<file path="src/rtl/mult_share_arbiter_if.sv">
// rtl/mult_share_arbiter_if.sv - requester and multiplier signal bundle for mult_share_arbiter
// Ports (slave = arbiter side):
//   Req0/Req1, A0/B0/A1/B1      requester requests and operands (in)
//   Ack0/Ack1, Rdy0/Rdy1, Err0/Err1, Result, Busy   requester-facing status (out)
//   Mul_St, Mul_A, Mul_B        multiplier start and operands (out)
//   Mul_Done, Mul_Idle, Mul_P   multiplier status and product (in)
`timescale 1ns/1ps
interface mult_share_arbiter_if #(
    parameter int WIDTH = 4
);
    logic                   Req0;
    logic                   Req1;
    logic [WIDTH-1:0]       A0;
    logic [WIDTH-1:0]       B0;
    logic [WIDTH-1:0]       A1;
    logic [WIDTH-1:0]       B1;
    logic                   Ack0;
    logic                   Ack1;
    logic                   Rdy0;
    logic                   Rdy1;
    logic                   Err0;
    logic                   Err1;
    logic [2*WIDTH-1:0]     Result;
    logic                   Busy;
    logic                   Mul_St;
    logic [WIDTH-1:0]       Mul_A;
    logic [WIDTH-1:0]       Mul_B;
    logic                   Mul_Done;
    logic                   Mul_Idle;
    logic [2*WIDTH-1:0]     Mul_P;

    modport slave (
        input  Req0, Req1, A0, B0, A1, B1,
        output Ack0, Ack1, Rdy0, Rdy1, Err0, Err1, Result, Busy,
        output Mul_St, Mul_A, Mul_B,
        input  Mul_Done, Mul_Idle, Mul_P
    );

    modport master (
        output Req0, Req1, A0, B0, A1, B1,
        input  Ack0, Ack1, Rdy0, Rdy1, Err0, Err1, Result, Busy,
        input  Mul_St, Mul_A, Mul_B,
        output Mul_Done, Mul_Idle, Mul_P
    );
endinterface

</file>
<file path="src/rtl/mult_share_arbiter.sv">
// rtl/mult_share_arbiter.sv - round-robin sharing of one multiplier between two requesters
// Ports:
//   Clk  - clock, rising edge
//   Rst  - asynchronous active-high reset
//   bus  - mult_share_arbiter_if.slave: requests/operands in, Ack/Rdy/Err/Result/Busy out,
//          multiplier St/A/B out, Done/Idle/P in
`timescale 1ns/1ps
module mult_share_arbiter #(
    parameter int WIDTH   = 4,
    parameter int TIMEOUT = 31
) (
    input  logic                  Clk,
    input  logic                  Rst,
    mult_share_arbiter_if.slave   bus
);
    localparam int             CW      = (TIMEOUT < 1) ? 1 : $clog2(TIMEOUT + 1);
    localparam logic [CW-1:0]  CNT_MAX = CW'(TIMEOUT);

    typedef enum logic [1:0] {
        IDLE  = 2'd0,
        START = 2'd1,
        BUSY  = 2'd2
    } state_t;

    state_t               r_state,   w_state_nxt;
    logic                 r_owner,   w_owner_nxt;
    logic                 r_last,    w_last_nxt;
    logic [CW-1:0]        r_cnt,     w_cnt_nxt;
    logic                 r_ack0,    w_ack0_nxt;
    logic                 r_ack1,    w_ack1_nxt;
    logic                 r_rdy0,    w_rdy0_nxt;
    logic                 r_rdy1,    w_rdy1_nxt;
    logic                 r_err0,    w_err0_nxt;
    logic                 r_err1,    w_err1_nxt;
    logic [2*WIDTH-1:0]   r_result,  w_result_nxt;
    logic                 r_busy,    w_busy_nxt;
    logic                 r_mul_st,  w_mul_st_nxt;
    logic [WIDTH-1:0]     r_mul_a,   w_mul_a_nxt;
    logic [WIDTH-1:0]     r_mul_b,   w_mul_b_nxt;
    logic                 w_win;

    always_ff @(posedge Clk or posedge Rst) begin
        if (Rst) begin
            r_state  <= IDLE;
            r_owner  <= 1'b0;
            r_last   <= 1'b1;   // requester 0 takes the first tie
            r_cnt    <= '0;
            r_ack0   <= 1'b0;
            r_ack1   <= 1'b0;
            r_rdy0   <= 1'b0;
            r_rdy1   <= 1'b0;
            r_err0   <= 1'b0;
            r_err1   <= 1'b0;
            r_result <= '0;
            r_busy   <= 1'b0;
            r_mul_st <= 1'b0;
            r_mul_a  <= '0;
            r_mul_b  <= '0;
        end else begin
            r_state  <= w_state_nxt;
            r_owner  <= w_owner_nxt;
            r_last   <= w_last_nxt;
            r_cnt    <= w_cnt_nxt;
            r_ack0   <= w_ack0_nxt;
            r_ack1   <= w_ack1_nxt;
            r_rdy0   <= w_rdy0_nxt;
            r_rdy1   <= w_rdy1_nxt;
            r_err0   <= w_err0_nxt;
            r_err1   <= w_err1_nxt;
            r_result <= w_result_nxt;
            r_busy   <= w_busy_nxt;
            r_mul_st <= w_mul_st_nxt;
            r_mul_a  <= w_mul_a_nxt;
            r_mul_b  <= w_mul_b_nxt;
        end
    end

    always_comb begin
        // On a tie the requester that did not win last time is chosen.
        w_win        = (bus.Req0 && bus.Req1) ? ~r_last : bus.Req1;

        w_state_nxt  = r_state;
        w_owner_nxt  = r_owner;
        w_last_nxt   = r_last;
        w_cnt_nxt    = r_cnt;
        w_ack0_nxt   = 1'b0;
        w_ack1_nxt   = 1'b0;
        w_rdy0_nxt   = 1'b0;
        w_rdy1_nxt   = 1'b0;
        w_err0_nxt   = 1'b0;
        w_err1_nxt   = 1'b0;
        w_result_nxt = r_result;
        w_mul_st_nxt = 1'b0;
        w_mul_a_nxt  = r_mul_a;
        w_mul_b_nxt  = r_mul_b;

        case (r_state)
            IDLE: begin
                if (bus.Mul_Idle && (bus.Req0 || bus.Req1)) begin
                    w_mul_a_nxt  = w_win ? bus.A1 : bus.A0;
                    w_mul_b_nxt  = w_win ? bus.B1 : bus.B0;
                    w_owner_nxt  = w_win;
                    w_last_nxt   = w_win;
                    w_ack0_nxt   = ~w_win;
                    w_ack1_nxt   = w_win;
                    w_mul_st_nxt = 1'b1;
                    w_cnt_nxt    = '0;
                    w_state_nxt  = START;
                end
            end
            START: begin
                w_state_nxt = BUSY;
            end
            BUSY: begin
                // A completion in the final watchdog cycle still counts as success.
                if (bus.Mul_Done) begin
                    w_result_nxt = bus.Mul_P;
                    w_rdy0_nxt   = ~r_owner;
                    w_rdy1_nxt   = r_owner;
                    w_state_nxt  = IDLE;
                end else if (r_cnt == CNT_MAX) begin
                    w_result_nxt = '0;
                    w_err0_nxt   = ~r_owner;
                    w_err1_nxt   = r_owner;
                    w_state_nxt  = IDLE;
                end else begin
                    w_cnt_nxt = r_cnt + CW'(1);
                end
            end
            default: begin
                w_state_nxt = IDLE;
            end
        endcase

        w_busy_nxt = (w_state_nxt != IDLE);
    end

    assign bus.Ack0   = r_ack0;
    assign bus.Ack1   = r_ack1;
    assign bus.Rdy0   = r_rdy0;
    assign bus.Rdy1   = r_rdy1;
    assign bus.Err0   = r_err0;
    assign bus.Err1   = r_err1;
    assign bus.Result = r_result;
    assign bus.Busy   = r_busy;
    assign bus.Mul_St = r_mul_st;
    assign bus.Mul_A  = r_mul_a;
    assign bus.Mul_B  = r_mul_b;
endmodule

</file>
<file path="src/flat_wrapper.sv">
// flat-port wrapper written by rule: the top's interface ports become plain ports
module mult_share_arbiter_flat 
#(
    parameter int WIDTH   = 4,
    parameter int TIMEOUT = 31
)
  (Clk, Rst, bus_Req0, bus_Req1, bus_A0, bus_B0, bus_A1, bus_B1, bus_Ack0, bus_Ack1, bus_Rdy0, bus_Rdy1, bus_Err0, bus_Err1, bus_Result, bus_Busy, bus_Mul_St, bus_Mul_A, bus_Mul_B, bus_Mul_Done, bus_Mul_Idle, bus_Mul_P);
  mult_share_arbiter_if #(.WIDTH(WIDTH)) bus_i ();
  input  logic Clk;
  input  logic Rst;
  input wire logic [$bits(bus_i.Req0)-1:0] bus_Req0;
  input wire logic [$bits(bus_i.Req1)-1:0] bus_Req1;
  input wire logic [$bits(bus_i.A0)-1:0] bus_A0;
  input wire logic [$bits(bus_i.B0)-1:0] bus_B0;
  input wire logic [$bits(bus_i.A1)-1:0] bus_A1;
  input wire logic [$bits(bus_i.B1)-1:0] bus_B1;
  output wire logic [$bits(bus_i.Ack0)-1:0] bus_Ack0;
  output wire logic [$bits(bus_i.Ack1)-1:0] bus_Ack1;
  output wire logic [$bits(bus_i.Rdy0)-1:0] bus_Rdy0;
  output wire logic [$bits(bus_i.Rdy1)-1:0] bus_Rdy1;
  output wire logic [$bits(bus_i.Err0)-1:0] bus_Err0;
  output wire logic [$bits(bus_i.Err1)-1:0] bus_Err1;
  output wire logic [$bits(bus_i.Result)-1:0] bus_Result;
  output wire logic [$bits(bus_i.Busy)-1:0] bus_Busy;
  output wire logic [$bits(bus_i.Mul_St)-1:0] bus_Mul_St;
  output wire logic [$bits(bus_i.Mul_A)-1:0] bus_Mul_A;
  output wire logic [$bits(bus_i.Mul_B)-1:0] bus_Mul_B;
  input wire logic [$bits(bus_i.Mul_Done)-1:0] bus_Mul_Done;
  input wire logic [$bits(bus_i.Mul_Idle)-1:0] bus_Mul_Idle;
  input wire logic [$bits(bus_i.Mul_P)-1:0] bus_Mul_P;
  assign bus_i.Req0 = bus_Req0;
  assign bus_i.Req1 = bus_Req1;
  assign bus_i.A0 = bus_A0;
  assign bus_i.B0 = bus_B0;
  assign bus_i.A1 = bus_A1;
  assign bus_i.B1 = bus_B1;
  assign bus_Ack0 = bus_i.Ack0;
  assign bus_Ack1 = bus_i.Ack1;
  assign bus_Rdy0 = bus_i.Rdy0;
  assign bus_Rdy1 = bus_i.Rdy1;
  assign bus_Err0 = bus_i.Err0;
  assign bus_Err1 = bus_i.Err1;
  assign bus_Result = bus_i.Result;
  assign bus_Busy = bus_i.Busy;
  assign bus_Mul_St = bus_i.Mul_St;
  assign bus_Mul_A = bus_i.Mul_A;
  assign bus_Mul_B = bus_i.Mul_B;
  assign bus_i.Mul_Done = bus_Mul_Done;
  assign bus_i.Mul_Idle = bus_Mul_Idle;
  assign bus_i.Mul_P = bus_Mul_P;
  mult_share_arbiter #(.WIDTH(WIDTH), .TIMEOUT(TIMEOUT)) u_core (.Clk(Clk), .Rst(Rst), .bus(bus_i));
endmodule
</file>
<file path="config.mk">
export PLATFORM = ihp-sg13g2
export DESIGN_NAME = mult_share_arbiter_flat
export DESIGN_NICKNAME = d
export VERILOG_FILES = /design/src/rtl/mult_share_arbiter_if.sv /design/src/rtl/mult_share_arbiter.sv /design/src/flat_wrapper.sv
export SDC_FILE = /design/constraint.sdc
export NUM_CORES = 1
export LEC_CHECK = 0
export BUFFER_PORTS_ARGS = -buffer_cell sg13g2_buf_2
export CAP_MARGIN = 20
export CORE_MARGIN = 20
export CORE_UTILIZATION = 25
export DETAILED_ROUTE_END_ITERATION = 16
export GPL_TIMING_DRIVEN = 0
export PLACE_DENSITY = 0.52
export SLEW_MARGIN = 20
export SYNTH_ARGS = -nofsm -noshare
export SYNTH_HDL_FRONTEND = slang
export SYNTH_SLANG_ARGS = --single-unit
export TNS_END_PERCENT = 20
</file>
<file path="constraint.sdc">
create_clock -name Clk -period 1.45 [get_ports Clk]
set_clock_uncertainty 0.2 [all_clocks]
set_input_delay 0.0725 -clock Clk [delete_from_list [all_inputs] [get_ports Clk]]
set_output_delay 0.0725 -clock Clk [all_outputs]
set_load 0.005 [all_outputs]
</file>
==> results of run 1 <==
logic make-up (layout without fill, tap and decap cells):
logic type             after synthesis  count (layout)  synth area share [%]
AO/OA/AOI/OAI                       21              21                  9.52
buffers and inverters               11             108                  3.53
flip-flops                          32              32                  60.9
multiplexers                        17              17                  12.0
AND/OR/NAND/NOR                     38              38                  14.0
layer usage:
| metal | share of wire (%) | vias up | GRT usage, % |
|---|---|---|---|
| Metal1 | - | 626 | - |
| Metal2 | 50 | 526 | 9.35 |
| Metal3 | 50 | 6 | 7.05 |
| Metal4 | 0.19 | 0 | 0 |
| Metal5 | 0 | - | 0 |
power by group through the flow:
| stage | clock network (mW) | logic (mW) | registers (mW) |
|---|---|---|---|
| finish | 0.429 | 0.607 | 1.71 |
| global route | 0.477 | 0.663 | 1.73 |
| CTS | 0.443 | 0.616 | 1.71 |
| detailed placement | 0 | 0.577 | 1.71 |
| global placement | 0 | 0.556 | 1.72 |
| floorplan | 0 | 0.289 | 1.70 |
flip-flops by register name, indices dropped and copies added (netlist names):
signal             count
u_core.bus.Result      8
u_core.r_cnt           5
u_core.bus.Mul_A       4
u_core.bus.Mul_B       4
u_core.bus.Ack0        1
u_core.bus.Ack1        1
u_core.bus.Busy        1
u_core.bus.Err0        1
u_core.bus.Err1        1
u_core.bus.Mul_St      1
u_core.bus.Rdy0        1
u_core.bus.Rdy1        1
u_core.r_last          1
u_core.r_owner         1
u_core.r_state         1
repair_timing:
action / in CTS / in global routing
gates resized for setup: 0 / 1
hold endpoints to repair: 20 / 0
setup endpoints to repair: 0 / 6
hold buffers: 26 / 0
setup buffers: 0 / 0
placed cells by master (no fill, tap or decap), types with 2 or more instances in the layout:
cell type / n
a21o_1: 12
a21oi_1: 5
and2_1: 13
buf_1: 8
buf_2: 57
buf_4: 9
dfrbpq_1: 32
dlygate4sd3_1: 26
inv_1: 6
mux2_1: 17
nand2_1: 6
nand2b_1: 2
nand3_1: 2
nor2_1: 4
nor4_1: 2
o21ai_1: 2
per-stage QoR:
stage	power, mW	hold slack (ns)
detailed placement	2.29	0.0164
CTS	2.77	0.0436
finish	2.74	0.0486
global route	2.87	0.0636
global placement	2.27	0.0840
floorplan	1.99	-0.0668
worst max-delay path, cell delays in order (launching register included):
cell and delay, ns:
dfrbpq_1 0.18, o21ai_1 0.09, buf_2 0.12, mux2_1 0.17, dlygate4sd3_1 0.38, mux2_1 0.11
worst paths after layout:
kind,start,to,slack (ns),cells past startpoint
worst max-delay path,u_core.r_last$_DFFE_PP1P_,u_core.bus.Mul_B[1]$_DFFE_PP0P_,0.09,5
worst min-delay path,bus_Mul_Idle,u_core.r_last$_DFFE_PP1P_,0.05,5
worst max register to register,u_core.r_last$_DFFE_PP1P_,u_core.bus.Mul_B[1]$_DFFE_PP0P_,0.09,5
worst min register to register,u_core.r_last$_DFFE_PP1P_,u_core.r_last$_DFFE_PP1P_,0.10,2
max in group asynchronous,Rst,u_core.bus.Result[3]$_DFFE_PP0P_,0.12,6
min in group asynchronous,Rst,u_core.bus.Result[4]$_DFFE_PP0P_,0.38,4
cell type report:
| cell class | instances | share of cell area, % |
|---|---|---|
| Clock buffer | 9 | 3.55 |
| Timing Repair Buffer | 88 | 26.5 |
| Multi-Input combinational cell | 76 | 24.9 |
| Buffer | 4 | 1.38 |
| Sequential cell | 32 | 42.6 |
| Inverter | 7 | 1.09 |
==> impl_metrics.csv, run 1 <==
group,metric,value,unit
cells_and_area,seq_area,1570,um^2
cells_and_area,multiInputGateArea,914,um^2
yosys,postSynthAreaPerCell,21.6,um^2
pwr,p_seq_share,62.3,%
cells_and_area,drive_gt1_share,33.8,%
yosys,ys_seq_area_share,60.9,%
cells_and_area,stdcell_area,3680,um^2
status,status,"completed",
pwr,clkPwrFrac,15.6,%
cells_and_area,final_core_util,36.9,%
routing,vias,1158,
routing,routed_wirelength,5.72,mm
routing,metal4_length,11,um
place,placed_area,3120,um^2
floorplan,die-height,141,um
global_route,grt_pass1_vias,1258,
clock_network,cts.sinks,32,
routing,post_drt_wl_per_cell,26.5,um
clock_network,cts_root_buf,"buf_4",
yosys,synth_top_area_share,60.9,%
place,dp_cells,181,
yosys,syn_area,2570,um^2
clock_network,numCtsBuffers,9,
floorplan,io_pins,54,
hold_path,hold_path.class,"input pin to flop",
setup_path,critPathLaunchType,"flop",
routing,drt-metal2-wl,2.86,mm
floorplan,initial_core_util,25.8,%
yosys,ys.flop_type,"dfrbpq_1",
clock_network,htreeDepth,3,
cells_and_area,area_growth_syn_to_layout,42.9,%
yosys,synth_top_cell_by_area,"dfrbpq_1",
setup_path,cp_max_fo,3,
clock_network,cts_tree,"built",
yosys,ys_ff_latch,32,
cells_and_area,final.fill_count,618,
yosys,synth_commonest_cells,"dfrbpq_1, mux2_1, and2_1",
sta,rsz0062_at_grt,"false",
cells_and_area,antenna_cells,0,
routing,antenna_left,0,
sta,fin_tns_setup,0,ns
floorplan,fp.dieW,141,um
place,hpwl,4.18,mm
yosys,ys_warn_count,1,
yosys,yosysMostFrequentCell,"dfrbpq_1",
routing,drtIter0Drc,41,
setup_path,arrival,1.26,ns
routing,dr.pass1.iters,3,
yosys,synth_nets,149,
setup_path,setup.worst_path.end_class,"flop",
global_route,antenna_found_initial,0,
sta,setup_viol,0,
routing,wl_metal3,2.85,mm
setup_path,required,1.35,ns
place,routabilityCongestion,0.580,
yosys,synthTopCellsByArea,"dfrbpq_1, mux2_1, a21o_1",
job,maxCapViolCount,0,
sta,period_share,93.8,%
clock_network,clk_pin_slew,0.04,ns
floorplan,fp.dieArea,20000,um^2
clock_network,worstSkewPairLatency,0.22,ns
floorplan,core,9950,um^2
sta,slew_headroom,90.9,%
floorplan,num_tap_cells,0,
sta,finalHoldViolCount,0,
global_route,grt_use_total,4.03,%
routing,drc,0,
sta,tightest_slew,0.229,ns
sta,slew_violations,0,
sta,fmax,735,MHz
place,place_ws,0.0424,ns
sta,drv_fanout,0,
global_route,grt_pass1_wl,8.51,mm
cells_and_area,nets,248,
setup_path,worstSetupPathType,"flop to flop",
clock_network,cts_buffer_depth,2,
cells_and_area,instances_no_fill,216,
pwr,peakVddDrop,0.00609,V
routing,routed_via_density,5.36,
pwr,switching_share,19.6,%
floorplan,rows,26,
pwr,comb_power_share,22.1,%
sta,fin_ws,0.0902,ns
yosys,synth_cells,119,
pwr,p_leak,420,nW
pwr,powerDensity,746,nW/um^2
yosys,synth.distinct_cells,26,
pwr,p_int,2.20,mW
global_route,overflow,0,
pwr,switching_power,0.538,mW
place,numPortBuffers,53,
global_route,grt_max_degree,9,
sta,period_needed,1.36,ns
Power figures use the tool's default switching activity.
==> run 2: changes to the inputs <==
==> constraint.sdc (replaced) <==
create_clock -name Clk -period 1.6 [get_ports Clk]
set_clock_uncertainty 0.2 [all_clocks]
set_input_delay 0.08 -clock Clk [delete_from_list [all_inputs] [get_ports Clk]]
set_output_delay 0.08 -clock Clk [all_outputs]
set_load 0.005 [all_outputs]
==> run 2 against run 1 <==
Net effect: clock-buffer cell count stayed put; register-to-register slack improved by 0.11 ns; via count decreased by 0.86%; hold slack lost 0.047 ns; maximum frequency fell by 3.2%; cell count shrank 0.46%; cell area down 0.49%; sequential cell count unchanged; sequential power fell by 9%; non-clock buffer count is 1 lower; critical endpoint is now u_core.bus.Mul_A[1]$_DFFE_PP0P_.
==> impl_metrics.csv, run 2 (synthesis results as in run 1) <==
group,metric,value,unit
place,routabilityCongestion,0.580,
setup_path,setup.worst_path.end_class,"flop",
cells_and_area,final.fill_count,620,
sta,rsz0062_at_grt,"false",
clock_network,cts.sinks,32,
job,maxCapViolCount,0,
global_route,grt_pass1_wl,8.45,mm
routing,routed_wirelength,5.66,mm
clock_network,postCtsSetupBuffers,0,
global_route,antenna_found_initial,0,
clock_network,htreeDepth,3,
clock_network,cts_root_buf,"buf_4",
setup_path,arrival,1.30,ns
pwr,p_leak,420,nW
place,placed_area,3120,um^2
sta,fmax,712,MHz
sta,period_share,87.8,%
cells_and_area,stdcell_area,3660,um^2
setup_path,r2r-start,"u_core.bus.Mul_St$_DFF_PP0_",
sta,setup_viol,0,
floorplan,rows,26,
clock_network,cts_tree,"built",
routing,antenna_left,0,
sta,slew_headroom,90.9,%
cells_and_area,nets,247,
sta,tightest_slew,0.229,ns
cells_and_area,seq_area,1570,um^2
floorplan,core,9950,um^2
global_route,grt_use_total,3.99,%
cells_and_area,instances_no_fill,215,
place,dp_cells,181,
setup_path,r2r-end,"u_core.bus.Mul_A[1]$_DFFE_PP0P_",
hold_path,hold_path.class,"input pin to asynchronous set/reset pin",
cells_and_area,largest_reg_flops,8,
floorplan,fp.dieW,141,um
cells_and_area,drive_gt1_share,33.5,%
clock_network,worstSkewPairLatency,0.22,ns
routing,post_drt_wl_per_cell,26.3,um
pwr,peakVddDrop,0.00552,V
place,numPortBuffers,53,
floorplan,num_tap_cells,0,
sta,slew_violations,0,
cells_and_area,final_core_util,36.7,%
floorplan,fp.dieArea,20000,um^2
setup_path,worstSetupPathType,"flop to flop",
cells_and_area,mostFrequentLayoutCells,"buf_2, dfrbpq_1, dlygate4sd3_1",
setup_path,cp_max_fo,8,
setup_path,critPathLaunchType,"flop",
sta,fin_tns_setup,0,ns
status,status,"completed",
clock_network,cts_buffer_depth,2,
global_route,grt_pass1_vias,1247,
routing,routed_via_density,5.34,
sta,period_needed,1.40,ns
setup_path,r2r_cells,6,
clock_network,cts-resized-gates,0,
sta,drv_fanout,0,
pwr,powerDensity,678,nW/um^2
sta,finalHoldViolCount,0,
global_route,overflow,0,
floorplan,die-height,141,um
floorplan,initial_core_util,25.8,%
clock_network,numCtsBuffers,9,
setup_path,ff2ff_setup_slack,0.20,ns
floorplan,io_pins,54,
place,hpwl,4.18,mm
routing,drc,0,
routing,dr.pass1.iters,4,
routing,vias,1148,
global_route,grt_max_degree,9,
clock_network,clk_pin_slew,0.04,ns
routing,drtIter0Drc,42,
cells_and_area,antenna_cells,0,
cells_and_area,layout_commonest_cell,"buf_2",
cells_and_area,multiInputGateArea,914,um^2
cells_and_area,area_growth_syn_to_layout,42.2,%
pwr,totalPowerFinal,2.48,mW
clock_network,holdBufCountCts,25,
setup_path,required,1.50,ns
## run 2: changes by cell type in the layout (fill, tap and decap cells not counted), sizes merged
cell,previous run,this run
dlygate4sd3,26,25
## run 2: area by class of cell
cell class	instances	area share, %
repair buffers	87	26.1
clock buffers	9	3.57
plain buffers	4	1.39
multi-input cells	76	25.0
flip-flops and latches	32	42.9
inverters	7	1.09
## run 2: metal layers
metal,vias to the layer above,wire [um],GRT usage [%]
Metal2,520,2790,9.11
Metal4,0,12,0
Metal1,624,-,-
Metal3,4,2850,7.06
Metal5,-,0,0
## run 2: worst max path at each step
| stage | endpoint | slack, ns | cells past startpoint | from |
|---|---|---|---|---|
| after floorplan | u_core.bus.Mul_A[0]$_DFFE_PP0P_ | 0.50 | 5 | u_core.bus.Mul_St$_DFF_PP0_ |
| after global placement | u_core.bus.Result[6]$_DFFE_PP0P_ | 0.24 | 2 | Rst |
| after detailed placement | u_core.bus.Mul_B[3]$_DFFE_PP0P_ | 0.19 | 6 | u_core.bus.Mul_St$_DFF_PP0_ |
| after CTS | u_core.bus.Mul_B[3]$_DFFE_PP0P_ | 0.18 | 6 | u_core.bus.Mul_St$_DFF_PP0_ |
| after global routing | u_core.bus.Mul_A[3]$_DFFE_PP0P_ | 0.13 | 6 | u_core.bus.Mul_St$_DFF_PP0_ |
| final | u_core.bus.Mul_A[1]$_DFFE_PP0P_ | 0.20 | 6 | u_core.bus.Mul_St$_DFF_PP0_ |
## run 2: power breakdown
part / internal (mW) / total [mW] / switching (mW)
clock network: 0.205 / 0.386 / 0.181
logic: 0.345 / 0.545 / 0.200
registers: 1.45 / 1.55 / 0.103
total: 2.00 / 2.48 / 0.484
## run 2: metrics by stage
step           hold WS, ns  setup slack, ns
2_1_floorplan      -0.0593            0.505
3_3_place_gp        0.0840            0.241
3_5_place_dp        0.0239            0.192
4_1_cts            0.00187            0.185
5_1_grt            0.00945            0.134
6_report           0.00190            0.195
## run 2: worst max-delay path, cell delays in order (launching register included)
cell      delay, ns
dfrbpq_1       0.22
or4_1          0.21
buf_2          0.13
inv_2          0.06
buf_8          0.08
buf_1          0.19
mux2_1         0.20
==> run 3: changes to the inputs <==
--- a/config.mk
+++ b/config.mk
@@ -5,6 +5,7 @@
 export SDC_FILE = /design/constraint.sdc
 export NUM_CORES = 1
 export LEC_CHECK = 0
+export ABC_AREA = 1
 export BUFFER_PORTS_ARGS = -buffer_cell sg13g2_buf_2
 export CAP_MARGIN = 20
 export CORE_MARGIN = 20
==> run 3 against run 2 <==
Net effect: the flow now finishes with violations (negative hold slack); highest routed layer unchanged; worst setup slack got worse by 0.074 ns; maximum frequency decreased by 5.0%; cell count increased by 17%; critical endpoint is now u_core.bus.Mul_B[1]$_DFFE_PP0P_.
==> impl_metrics.csv, run 3 <==
group,metric,value,unit
setup_path,arrival,1.37,ns
sta,fmax,676,MHz
place,numPortBuffers,53,
yosys,postSynthAreaPerCell,16.7,um^2
job,maxCapViolCount,0,
sta,slew_violations,0,
clock_network,cts_root_buf,"buf_4",
setup_path,crit_path_max_incr_delay,0.39,ns
cells_and_area,final.fill_count,653,
routing,dr.pass1.iters,4,
yosys,synth_commonest_cells,"nand2_1, dfrbpq_1, nand3_1",
yosys,ys_ff_latch,32,
setup_path,cp_max_fo,8,
setup_path,slowest_stage,"dlygate4sd3_1",
setup_path,cp_cell_sequence,"o21ai_1 -> buf_2 -> buf_2 -> buf_2 -> a21oi_1 -> dlygate4sd3_1 -> o21ai_1",
pwr,clkPwrFrac,15.9,%
yosys,synthTopCellsByArea,"dfrbpq_1, nand2_1, nand3_1",
pwr,totalPowerFinal,2.37,mW
clock_network,cts.sinks,32,
yosys,synth_cells,154,
cells_and_area,area_growth_syn_to_layout,42.9,%
yosys,synth_nets,184,
hold_path,hold_path.class,"input pin to asynchronous set/reset pin",
floorplan,io_pins,54,
clock_network,numCtsBuffers,9,
sta,drv_fanout,0,
yosys,synth-simple-area-share,27.0,%
routing,routed_via_density,5.02,
sta,period_share,92.4,%
clock_network,cts_tree,"built",
clock_network,postCtsSetupBuffers,0,
pwr,p_seq_share,63.3,%
yosys,yosys-mux-area-fraction,0,%
routing,post_drt_wl_per_cell,22.5,um
sta,fin_tns_setup,0,ns
setup_path,critPathLaunchType,"flop",
setup_path,worstSetupPathType,"flop to flop",
global_route,grt_pass1_vias,1384,
sta,slew_headroom,91.2,%
place,hpwl,4.37,mm
place,routabilityCongestion,0.509,
setup_path,required,1.49,ns
cells_and_area,layout_commonest_cell,"buf_2",
routing,drtIter0Drc,31,
global_route,grt_use_total,4.13,%
clock_network,worstSkewPairLatency,0.21,ns
yosys,synth_top_cell_by_area,"dfrbpq_1",
pwr,switching_power,0.483,mW
yosys,yosysMostFrequentCell,"nand2_1",
cells_and_area,drive_gt1_share,28.6,%
setup_path,ff2ff_setup_slack,0.12,ns
floorplan,fp.dieW,141,um
status,status,"complete, but fails checks",
sta,finalHoldViolCount,2,
floorplan,rows,26,
pwr,p_int,1.88,mW
pwr,comb_power_share,20.8,%
global_route,overflow,0,
sta,tightest_slew,0.222,ns
yosys,synth-xor-area-share,0,%
setup_path,setup.worst_path.end_class,"flop",
routing,routed_wirelength,5.67,mm
status,violations,"negative hold slack",
yosys,synth_compound_area_share,7.92,%
yosys,synth.distinct_cells,16,
setup_path,r2r_cells,7,
setup_path,cp.depth,7,
floorplan,fp.dieArea,20000,um^2
sta,setup_viol,0,
cells_and_area,largest_reg_flops,8,
yosys,syn_area,2570,um^2
routing,vias,1265,
floorplan,initial_core_util,25.9,%
routing,drc,0,
pwr,powerDensity,645,nW/um^2
global_route,grt_max_degree,9,
floorplan,die-height,141,um
global_route,grt_pass1_wl,8.73,mm
clock_network,htreeDepth,3,
cells_and_area,mostFrequentLayoutCells,"buf_2, nand2_1, dfrbpq_1",
setup_path,crit_family,"buffers and inverters",
sta,rsz0062_at_grt,"false",
floorplan,core,9910,um^2
cells_and_area,antenna_cells,0,
setup_path,path_buf_inv,4,
yosys,ys_seq_area_share,61.1,%
pwr,switching_share,20.4,%
setup_path,cpMostUsedCell,"buf_2",
clock_network,cts_buffer_depth,2,
pwr,peakVddDrop,0.0265,V
cells_and_area,nets,284,
floorplan,num_tap_cells,0,
global_route,antenna_found_initial,0,
yosys,synth_top_area_share,61.1,%
routing,antenna_left,0,
sta,whs,-0.00158,ns
sta,period_needed,1.48,ns
clock_network,clk_pin_slew,0.04,ns
yosys,synth_comb_area_leader,"simple AND/OR/NAND/NOR gates",
yosys,ys_warn_count,1,
yosys,ys.flop_type,"dfrbpq_1",
pwr,p_leak,408,nW
==> run 3: worst reg2reg max path: cells and delay by family, from the launching register on <==
| family | cells | stage delay [ns] |
|---|---|---|
| AO/OA/AOI/OAI | 3 | 0.24 |
| buffers and inverters | 4 | 0.73 |
| flip-flops | 1 | 0.19 |
==> run 3: timing repair <==
item / CTS / global route
resized for setup: 0 / 1
hold buffers: 25 / 0
setup endpoints to repair: 0 / 2
hold endpoints to repair: 20 / 0
==> run 3: kinds of logic after synthesis <==
family          count (synthesis)
compound gates                 22
flops                          32
simple gates                   84
buf+inv                        16
==> run 3: cell type report <==
type | instances | area (um^2) | share of cell area (%)
Timing Repair Buffer | 89 | 971 | 26.5
Buffer | 6 | 49.0 | 1.34
Inverter | 10 | 54.4 | 1.48
Clock buffer | 9 | 131 | 3.56
Sequential cell | 32 | 1570 | 42.7
Multi-Input combinational cell | 106 | 896 | 24.4
==> run 3: stage by stage <==
step / setup WS (ns) / utilization [%] / std cells / hold WS [ns] / area [um^2]
CTS: 0.0327 / 37.0 / 252 / 0.00451 / 3670
finish: 0.121 / 37.0 / 252 / -0.00158 / 3670
detailed placement: 0.174 / 31.6 / 218 / 0.0330 / 3130
global route: 0.00944 / 37.0 / 252 / 0.00762 / 3670
global placement: 0.219 / 30.8 / 207 / 0.0316 / 3050
floorplan: 0.523 / - / 154 / -0.0593 / 2570
==> run 3: per-layer routing <==
metal,wire [um],up-vias,GRT usage (%)
Metal5,0,-,0
Metal4,90,0,0
Metal3,2430,8,6.56
Metal2,3150,531,10.4
Metal1,-,726,-
==> run 3: worst paths after layout <==
kind | start | endpoint
worst max-delay path | u_core.r_last$_DFFE_PP1P_ | u_core.bus.Mul_B[1]$_DFFE_PP0P_
worst min-delay path | Rst | u_core.bus.Result[6]$_DFFE_PP0P_
min in group Clk | bus_Mul_Idle | u_core.r_cnt[4]$_DFFE_PP0P_
worst min register to register | u_core.r_owner$_DFFE_PP0P_ | u_core.bus.Rdy0$_DFF_PP0_
worst max register to register | u_core.r_last$_DFFE_PP1P_ | u_core.bus.Mul_B[1]$_DFFE_PP0P_
max in group asynchronous | Rst | u_core.bus.Mul_A[3]$_DFFE_PP0P_
==> run 3: power by group through the flow <==
stage / Sequential [mW] / Clock, mW / Combinational (mW)
2_1_floorplan: 1.50 / 0 / 0.204
3_3_place_gp: 1.51 / 0 / 0.446
3_5_place_dp: 1.51 / 0 / 0.467
4_1_cts: 1.50 / 0.394 / 0.506
5_1_grt: 1.52 / 0.423 / 0.556
6_report: 1.50 / 0.377 / 0.491
